<file path="src/rtl/pc_sequencer.sv">
// Program-counter stage with next-PC selection and a run / single-step / fault sequencer.
// The commit strobe qualifies every architectural write of the current instruction.
module pc_sequencer #(
    parameter logic [31:0] RESET_PC   = 32'h0000_0000,
    parameter int          IMEM_DEPTH = 64
) (
    input  logic        clk,
    input  logic        reset,
    input  logic        step_mode,
    input  logic        step_req,
    input  logic        Branch,
    input  logic        BranchNE,
    input  logic        Jump,
    input  logic        jumpRA,
    input  logic        zero,
    input  logic [31:0] imm_ext,
    input  logic [25:0] jump_index,
    input  logic [31:0] rs_data,
    output logic [31:0] pc,
    output logic [31:0] pc_plus4,
    output logic        commit,
    output logic        paused,
    output logic [1:0]  fault_code,
    output logic [31:0] retired
);

    localparam logic [31:0] IMEM_BYTES = 32'(4 * IMEM_DEPTH);

    typedef enum logic [1:0] {
        RUN   = 2'd0,
        PAUSE = 2'd1,
        FAULT = 2'd2
    } state_t;

    state_t      state;
    logic [31:0] next_pc;
    logic [31:0] pc_offset;
    logic        misaligned;
    logic        out_of_range;
    logic        bad;
    logic        wants_commit;

    always_comb begin
        pc_plus4 = pc + 32'd4;
        next_pc  = pc_plus4;
        if (jumpRA) begin
            next_pc = rs_data;
        end else if (Jump) begin
            next_pc = {pc_plus4[31:28], jump_index, 2'b00};
        end else if ((Branch & zero) | (BranchNE & ~zero)) begin
            next_pc = pc_plus4 + (imm_ext << 2);
        end
    end

    // Offset from RESET_PC is unsigned, so targets below the base wrap high and fail the bound.
    always_comb begin
        pc_offset    = next_pc - RESET_PC;
        misaligned   = (next_pc[1:0] != 2'b00);
        out_of_range = (pc_offset >= IMEM_BYTES);
        bad          = misaligned | out_of_range;
    end

    always_comb begin
        wants_commit = 1'b0;
        case (state)
            RUN:     wants_commit = ~step_mode;
            PAUSE:   wants_commit = step_mode & step_req;
            default: wants_commit = 1'b0;
        endcase
        commit = wants_commit & ~bad;
        paused = (state == PAUSE);
    end

    always_ff @(posedge clk) begin
        if (reset) begin
            state      <= RUN;
            pc         <= RESET_PC;
            retired    <= 32'd0;
            fault_code <= 2'b00;
        end else begin
            case (state)
                RUN: begin
                    if (step_mode) begin
                        state <= PAUSE;
                    end
                end
                PAUSE: begin
                    if (!step_mode) begin
                        state <= RUN;
                    end
                end
                default: state <= FAULT;
            endcase
            // A would-be commit with a bad target locks the sequencer until reset.
            if (wants_commit) begin
                if (bad) begin
                    state      <= FAULT;
                    fault_code <= misaligned ? 2'b01 : 2'b10;
                end else begin
                    pc      <= next_pc;
                    retired <= retired + 32'd1;
                end
            end
        end
    end

endmodule

</file>
<file path="config.mk">
export PLATFORM = ihp-sg13g2
export DESIGN_NAME = pc_sequencer
export DESIGN_NICKNAME = d
export VERILOG_FILES = /design/src/rtl/pc_sequencer.sv
export SDC_FILE = /design/constraint.sdc
export NUM_CORES = 1
export LEC_CHECK = 0
export ABC_AREA = 1
export BUFFER_PORTS_ARGS = -buffer_cell sg13g2_buf_1
export CORE_MARGIN = 25
export CORE_UTILIZATION = 45
export CTS_BUF_LIST = sg13g2_buf_4 sg13g2_buf_8
export DETAILED_ROUTE_END_ITERATION = 6
export HOLD_SLACK_MARGIN = 0.15
export PLACE_DENSITY = 0.76
export SLEW_MARGIN = 20
export SYNTH_ARGS = -nofsm -noshare
export SYNTH_HDL_FRONTEND = slang
export SYNTH_SLANG_ARGS = --single-unit
</file>
<file path="constraint.sdc">
create_clock -name clk -period 4.3 [get_ports clk]
set_input_delay 0.645 -clock clk [delete_from_list [all_inputs] [get_ports clk]]
set_output_delay 0.645 -clock clk [all_outputs]
set_load 0.02 [all_outputs]
</file>
==> summary.md, run 1 <==
| Metric | Value |
|---|---|
| Clock transition at path regs | `0.03 ns` |
| Final net count | `1,494` |
| Crit path max-delay cell type | `dfrbpq_2` |
| Post-placement cell count | `1,284` |
| Setup ws final | `-0.139 ns` |
| Ys Warns | `1` |
| Final count of negative-setup-slack endpoints | `1` |
| Number of fill cells | `1,426` |
| Clock sink count | `68` |
| Number of inserted diodes | `0` |
| Non-Filler Instances | `1,405` |
| I/O pin cnt | `199` |
| Metal3 wire len | `12.4 mm` |
| HPWL after detailed placement | `24.8 mm` |
| Worst Path Arrival | `3.79 ns` |
| CTS root buf | `buf_8` |
| Clock Skew | `0.0109 ns` |
| DR iter-0 viols | `383` |
| Seq/Total Area, Yosys | `0.290` |
| P&R area growth vs syn | `30.8%` |
| DRC viols | `0` |
| Static leakage | `661 nW` |
| Status | `complete, but fails checks` |
| Max-slew violations | `0` |
| Largest net degree at the start of global routing | `17` |
| Worst slew margin | `0.902` |
| Unrepaired setup endpoints after global routing | `yes` |
| Vias | `7,237` |
| #FFs+latches synth | `68` |
| PD cells | `100 nW/µm²` |
| HP Class | `register to register` |
| Critical path launch point type | `register` |
| Row count | `41` |
| Initial Util | `0.467` |
| Worst setup EP type | `output port` |
| Post-synthesis xor/xnor area fraction | `0.0783` |
| Gpl congestion | `0.562` |
| Final Hold Viols | `0` |
| Clk pwr share | `0.323` |
| Power, Total | `0.00151 W` |
| Vias in the first global route | `6,845` |
| Fin crit share | `1.03` |
| CTS buffer count | `17` |
| F_max | `225 MHz` |
| Synth cell count leaders | `149 x nand2_1, 140 x inv_1, 120 x nor2_1, 77 x a21oi_1, 68 x dfrbpq_1` |
| Mapped Cells | `964` |
| Core ar. | `24,600 µm²` |
| Initial antenna violation count | `0` |
| Ratio of cells with drive above 1 in the final layout | `0.127` |
| Vias per Instance | `5.15` |
| Tapcells inserted | `0` |
| Critical Path Most Common Cell | `nand2_2` |
| Critical path class | `register to output port` |
| Main combinational cell family by area after synthesis | `simple AND/OR/NAND/NOR gates` |
| Ys flop type | `dfrbpq_1` |
| Sw Pwr | `0.000293 W` |
| Minimum clock period | `4.44 ns` |
| Max-fanout violation count | `1` |
| Cell-internal power | `0.00122 W` |
| First-pass GRT wire length | `45.6 mm` |
| WL Metal4 | `1.43 mm` |
| Synth cell types | `34` |
| Share of the synthesized area in the top cell type | `0.290` |
| WP data required | `3.65 ns` |
| Violated checks | `max-fanout violations, negative setup slack` |
| Total number of H-tree levels | `4` |
| Total Routing Usage GR | `0.0884` |
| CP max FO | `3` |
| Synth area leader | `dfrbpq_1` |
| Reg power frac | `0.570` |
| Drt first pass iters | `4` |
| Syn Std Cell Area | `11,500 µm²` |
| Post-synthesis compound-gate area fraction | `0.108` |
| Switching share of power | `0.194` |
| WL per Instance | `21.8 µm` |
| Chip Width | `210 µm` |
| Largest vdd supply drop | `3.04 mV` |
| Die area | `44,000 µm²` |
| # port buffers | `196` |
| Synth top area cells | `dfrbpq_1 29%, nand2_1 9.4%, nor2_1 7.6%` |
| Max Cap Violations | `0` |
| Routed Antenna Nets | `0` |
| Avg Inst Size Synth | `11.9 µm²` |
| TritonCTS clock tree | `done` |
| Die height | `210 µm` |
| WL final | `30.6 mm` |
| Total grt overflow | `0` |
| Maximum clock path buffer count | `2` |
| Metal2 wire length | `16.8 mm` |
| Most frequent cell after synthesis | `nand2_1` |
| Worst-margin pin slew | `0.245 ns` |
| Simple-gate share of the synthesized area | `0.391` |
| Multiplexer share of the synthesized area | `0` |
| Logic gate share of total power | `0.106` |
| Worst-skew pair later-pin latency | `0.23 ns` |
| Slowest stage delay, CP | `0.19 ns` |
## metal layers
layer | share of wire | track usage | vias to the layer above
Metal1 | - | - | 3914
Metal2 | 0.55 | 0.230 | 3107
Metal3 | 0.40 | 0.130 | 214
Metal4 | 0.047 | 0.00412 | 2
Metal5 | 0 | 0 | -
## sequential cells by signal, summed over array words and instances, names as in the netlist
register / flops
retired: 32
state: 2
fault_code: 2
pc: 32
## layout make-up
type,count,area [µm²],area share
tie,68,494,0.0328
inverter,149,851,0.0566
timing repair buffer,391,3090,0.206
clock buffer,17,401,0.0267
sequential,68,3330,0.222
clock inverter,12,65.3,0.00435
multi-input combinational,700,6790,0.452
## final timing paths
path	to	slack [ns]	start	cells past startpoint
setup / recovery	commit	-0.14	pc[4]	43
hold / removal	fault_code[1]	0.31	fault_code[1]	2
setup reg to reg	retired[11]	0.27	pc[4]	48
hold reg to reg	fault_code[1]	0.31	fault_code[1]	2
## power groups by stage
stage	sequential [W]	combinational (W)	clock, W
finish	0.000861	0.000160	0.000488
global route	0.000861	0.000180	0.000527
CTS	0.000861	0.000152	0.000496
detailed placement	0.000869	0.000150	0
global placement	0.000869	0.000146	0
floorplan	0.000870	0.0000993	0
## critical path, delay by kind of cell (launching register included)
family                 cells  cell delay [ns]
XOR/XNOR                   1             0.11
flip-flops                 1             0.19
AND/OR/NAND/NOR           36             2.77
buffers and inverters      6             0.51
## cells in the final DEF (no fill, tap or decap), drive strengths merged
master,n
nand3,45
nor3,32
a221oi,1
dfrbpq,68
inv,161
and3,2
xnor2,58
and2,9
tiehi,68
nor4,4
a21o,2
xor2,4
o21ai,34
nor2b,30
a21oi,77
nand4,39
a22oi,18
nand2,168
or2,4
nand3b,3
nand2b,13
nor2,157
buf,408
## cells by family after synthesis
logic type,count (synthesis)
compound gates,132
xor+xnor,62
buf+inv,195
flops,68
other cells,1
simple gates,506
## stage by stage
stage	worst slack [ns]	area [µm²]	setup TNS, ns	util	hold WS, ns
3_3_place_gp	-0.0319	13500	-0.183	0.548	0.288
6_report	-0.139	15000	-0.139	0.610	0.310
3_5_place_dp	-0.229	13500	-5.17	0.548	0.302
2_1_floorplan	0.176	12000	0	-	0.300
5_1_grt	-0.537	15000	-4.36	0.610	0.326
4_1_cts	-0.0858	14400	-0.0858	0.585	0.311
## repair_timing
item,4_1_cts,5_1_grt
gates resized for setup,17,73
setup buffers,52,41
hold buffers,0,0
endpoints found under the setup margin,16,68
pin swaps,30,45
(Power assumes the default switching activity.)
==> run 2, diff against run 1 <==
CORE_UTILIZATION = 25   (was 45)
PLACE_DENSITY = 0.5   (was 0.76)
==> run 2 against run 1 <==
  * The flow still finishes with violations (max-fanout violations, negative setup slack)
  * Critical endpoint unchanged
  * Sequential share of layout area is 0.42 points higher
  * Power rose by 0.33%
  * Largest cell class unchanged
  * Sequential power is essentially flat
  * Critical path depth fell by 7
  * Via count is 5.5% lower
  * Register-to-register slack got worse by 0.12 ns
  * Sequential cell count stayed put
  * Worst setup slack gained 0.034 ns
  * Core utilization shrank 28 points
  * Wire length grew 5.2%
  * Combinational power about the same
==> summary.md, run 2 (synthesis results as in run 1) <==
| Metric | Value |
|---|---|
| Status | `complete, but fails checks (unchanged)` |
| Violated checks | `max-fanout violations, negative setup slack (unchanged)` |
| Routed Antenna Nets | `0 (unchanged)` |
| Die area | `69,900 µm² (was 44,000 µm²)` |
| DR iter-0 viols | `319 (was 383)` |
| Buf/Inv on CP | `8 (was 6)` |
| Worst setup EP type | `output port (unchanged)` |
| Number of inserted diodes | `0 (unchanged)` |
| Largest vdd supply drop | `1.91 mV (was 3.04 mV)` |
| Maximum clock path buffer count | `2 (unchanged)` |
| Initial Util | `0.254 (was 0.467)` |
| Minimum clock period | `4.41 ns (was 4.44 ns)` |
| Worst Path Arrival | `3.76 ns (was 3.79 ns)` |
| CP max FO | `4 (was 3)` |
| Critical path launch point type | `register (unchanged)` |
| Worst r2r src | `pc[2] (was pc[4])` |
| I/O pin cnt | `199 (unchanged)` |
| Unrepaired setup endpoints after global routing | `yes (unchanged)` |
| Static leakage | `1930 nW (was 661 nW)` |
| Slowest stage delay, CP | `0.22 ns (was 0.19 ns)` |
| Total number of H-tree levels | `4 (unchanged)` |
| Die height | `264 µm (was 210 µm)` |
| CTS root buf | `buf_8 (unchanged)` |
| Worst Setup SP | `pc[2] (was pc[4])` |
| Biggest regs | `pc: 32 flops, retired: 32 flops (unchanged)` |
| DRC viols | `0 (unchanged)` |
| P&R area growth vs syn | `28.5% (was 30.8%)` |
| CP top delay family | `simple AND/OR/NAND/NOR gates (unchanged)` |
| Hold buffer count at CTS | `0 (unchanged)` |
| Clock sink count | `68 (unchanged)` |
| Final count of negative-setup-slack endpoints | `1 (unchanged)` |
| Clock transition at path regs | `0.03 ns (about the same)` |
| WP data required | `3.65 ns (about the same)` |
| Metal2 wire length | `17.3 mm (was 16.8 mm)` |
| Post-placement cell count | `1,315 (was 1,284)` |
| # port buffers | `196 (unchanged)` |
| Power, Total | `0.00151 W (about the same)` |
| Clock Skew | `0.00365 ns (was 0.0109 ns)` |
| Vias in the first global route | `6,977 (was 6,845)` |
| Critical path class | `register to output port (unchanged)` |
| HP Class | `register to register (unchanged)` |
| First-pass GRT wire length | `47.5 mm (was 45.6 mm)` |
| Core ar. | `45,200 µm² (was 24,600 µm²)` |
| Setup ws final | `-0.105 ns (was -0.139 ns)` |
| Max Cap Violations | `0 (unchanged)` |
| Chip Width | `264 µm (was 210 µm)` |
| Setup TNS | `-0.105 ns (was -0.139 ns)` |
| CTS buffer count | `17 (unchanged)` |
| Largest net degree at the start of global routing | `17 (unchanged)` |
| Tapcells inserted | `0 (unchanged)` |
| Total Routing Usage GR | `0.0605 (was 0.0884)` |
| Initial antenna violation count | `0 (unchanged)` |
| Total grt overflow | `0 (unchanged)` |
| Worst-skew pair later-pin latency | `0.23 ns (about the same)` |
| TritonCTS clock tree | `done (unchanged)` |
| Row count | `56 (was 41)` |
| Drt first pass iters | `4 (unchanged)` |
| Gpl congestion | `0.574 (was 0.562)` |
| Final net count | `1,473 (was 1,494)` |
| Non-Filler Instances | `1,384 (was 1,405)` |
| WL Metal4 | `200 µm (was 1.43 mm)` |
| Final Hold Viols | `0 (unchanged)` |
| Metal3 wire len | `14.7 mm (was 12.4 mm)` |
| Vias per Instance | `4.94 (was 5.15)` |
| Max-fanout violation count | `1 (unchanged)` |
| Fin crit share | `1.02 (was 1.03)` |
| Crit path max-delay cell type | `xnor2_1 (was dfrbpq_2)` |
| HPWL after detailed placement | `27.3 mm (was 24.8 mm)` |
| WL final | `32.2 mm (was 30.6 mm)` |
| Ratio of cells with drive above 1 in the final layout | `0.127 (about the same)` |
| Most frequent cells in the layout | `347 x buf_1, 151 x inv_1, 132 x nand2_1 (was 366 x buf_1, 149 x inv_1, 133 x nand2_1)` |
| Max-slew violations | `0 (unchanged)` |
| PD cells | `103 nW/µm² (was 100 nW/µm²)` |
| Worst slew margin | `0.892 (was 0.902)` |
| Most common cell after layout, fill and taps aside | `buf_1 (unchanged)` |
| F_max | `227 MHz (was 225 MHz)` |
| Hold path startpoint | `fault_code[0] (was fault_code[1])` |
| WL per Instance | `23.3 µm (was 21.8 µm)` |
| Vias | `6,840 (was 7,237)` |
| Worst-margin pin slew | `0.271 ns (was 0.245 ns)` |
| Pre-CTS WS | `-0.340 ns (was -0.229 ns)` |
-- run 2: cell count changes in the layout (fill, tap and decap cells not counted), sizes merged --
cell | before | now
buf | 408 | 387
-- run 2: stage by stage --
step | utilization | hold slack [ns] | area (µm²)
floorplan | - | 0.300 | 12000
global placement | 0.303 | 0.280 | 13700
detailed placement | 0.303 | 0.282 | 13700
CTS | 0.315 | 0.298 | 14200
global route | 0.327 | 0.316 | 14800
finish | 0.327 | 0.301 | 14800
-- run 2: cell type report --
class / instances / area (µm²)
multi-input cells: 700 / 6790
clock buffers: 17 / 401
clock inverters: 12 / 65.3
flip-flops and latches: 68 / 3340
repair buffers: 370 / 2830
inverters: 149 / 847
fillers: 3218 / 30400
tie cells: 68 / 494
-- run 2: worst paths after layout --
kind / cells after the start / end / slack, ns
setup / recovery: 36 / commit / -0.11
hold / removal: 2 / fault_code[0] / 0.30
setup reg to reg: 38 / retired[12] / 0.15
hold reg to reg: 2 / fault_code[0] / 0.30
-- run 2: report_power, final --
| part | total, W | switching (W) | internal [W] |
|---|---|---|---|
| registers | 0.000861 | 0.00000108 | 0.000860 |
| logic | 0.000161 | 0.000101 | 0.0000594 |
| clock network | 0.000493 | 0.000195 | 0.000296 |
-- run 2: worst register-to-register path, delay by kind of cell, from the launching register on --
| family | cells | stage delay (ns) |
|---|---|---|
| AOI/OAI and AO/OA | 2 | 0.18 |
| xor gates and xnor gates | 2 | 0.32 |
| and+or+nand+nor | 24 | 2.37 |
| buffers and inverters | 10 | 0.95 |
| DFF | 1 | 0.20 |
-- run 2: layer usage --
| metal | track usage | part of all wire |
|---|---|---|
| Metal2 | 0.145 | 0.54 |
| Metal3 | 0.101 | 0.46 |
| Metal5 | 0 | 0 |
| Metal4 | 0 | 0.0062 |
-- run 2: what timing repair did --
item,4_1_cts,5_1_grt
setup endpoints to repair,26,69
gates resized for setup,6,68
setup buffers,4,37
pin swaps,4,44
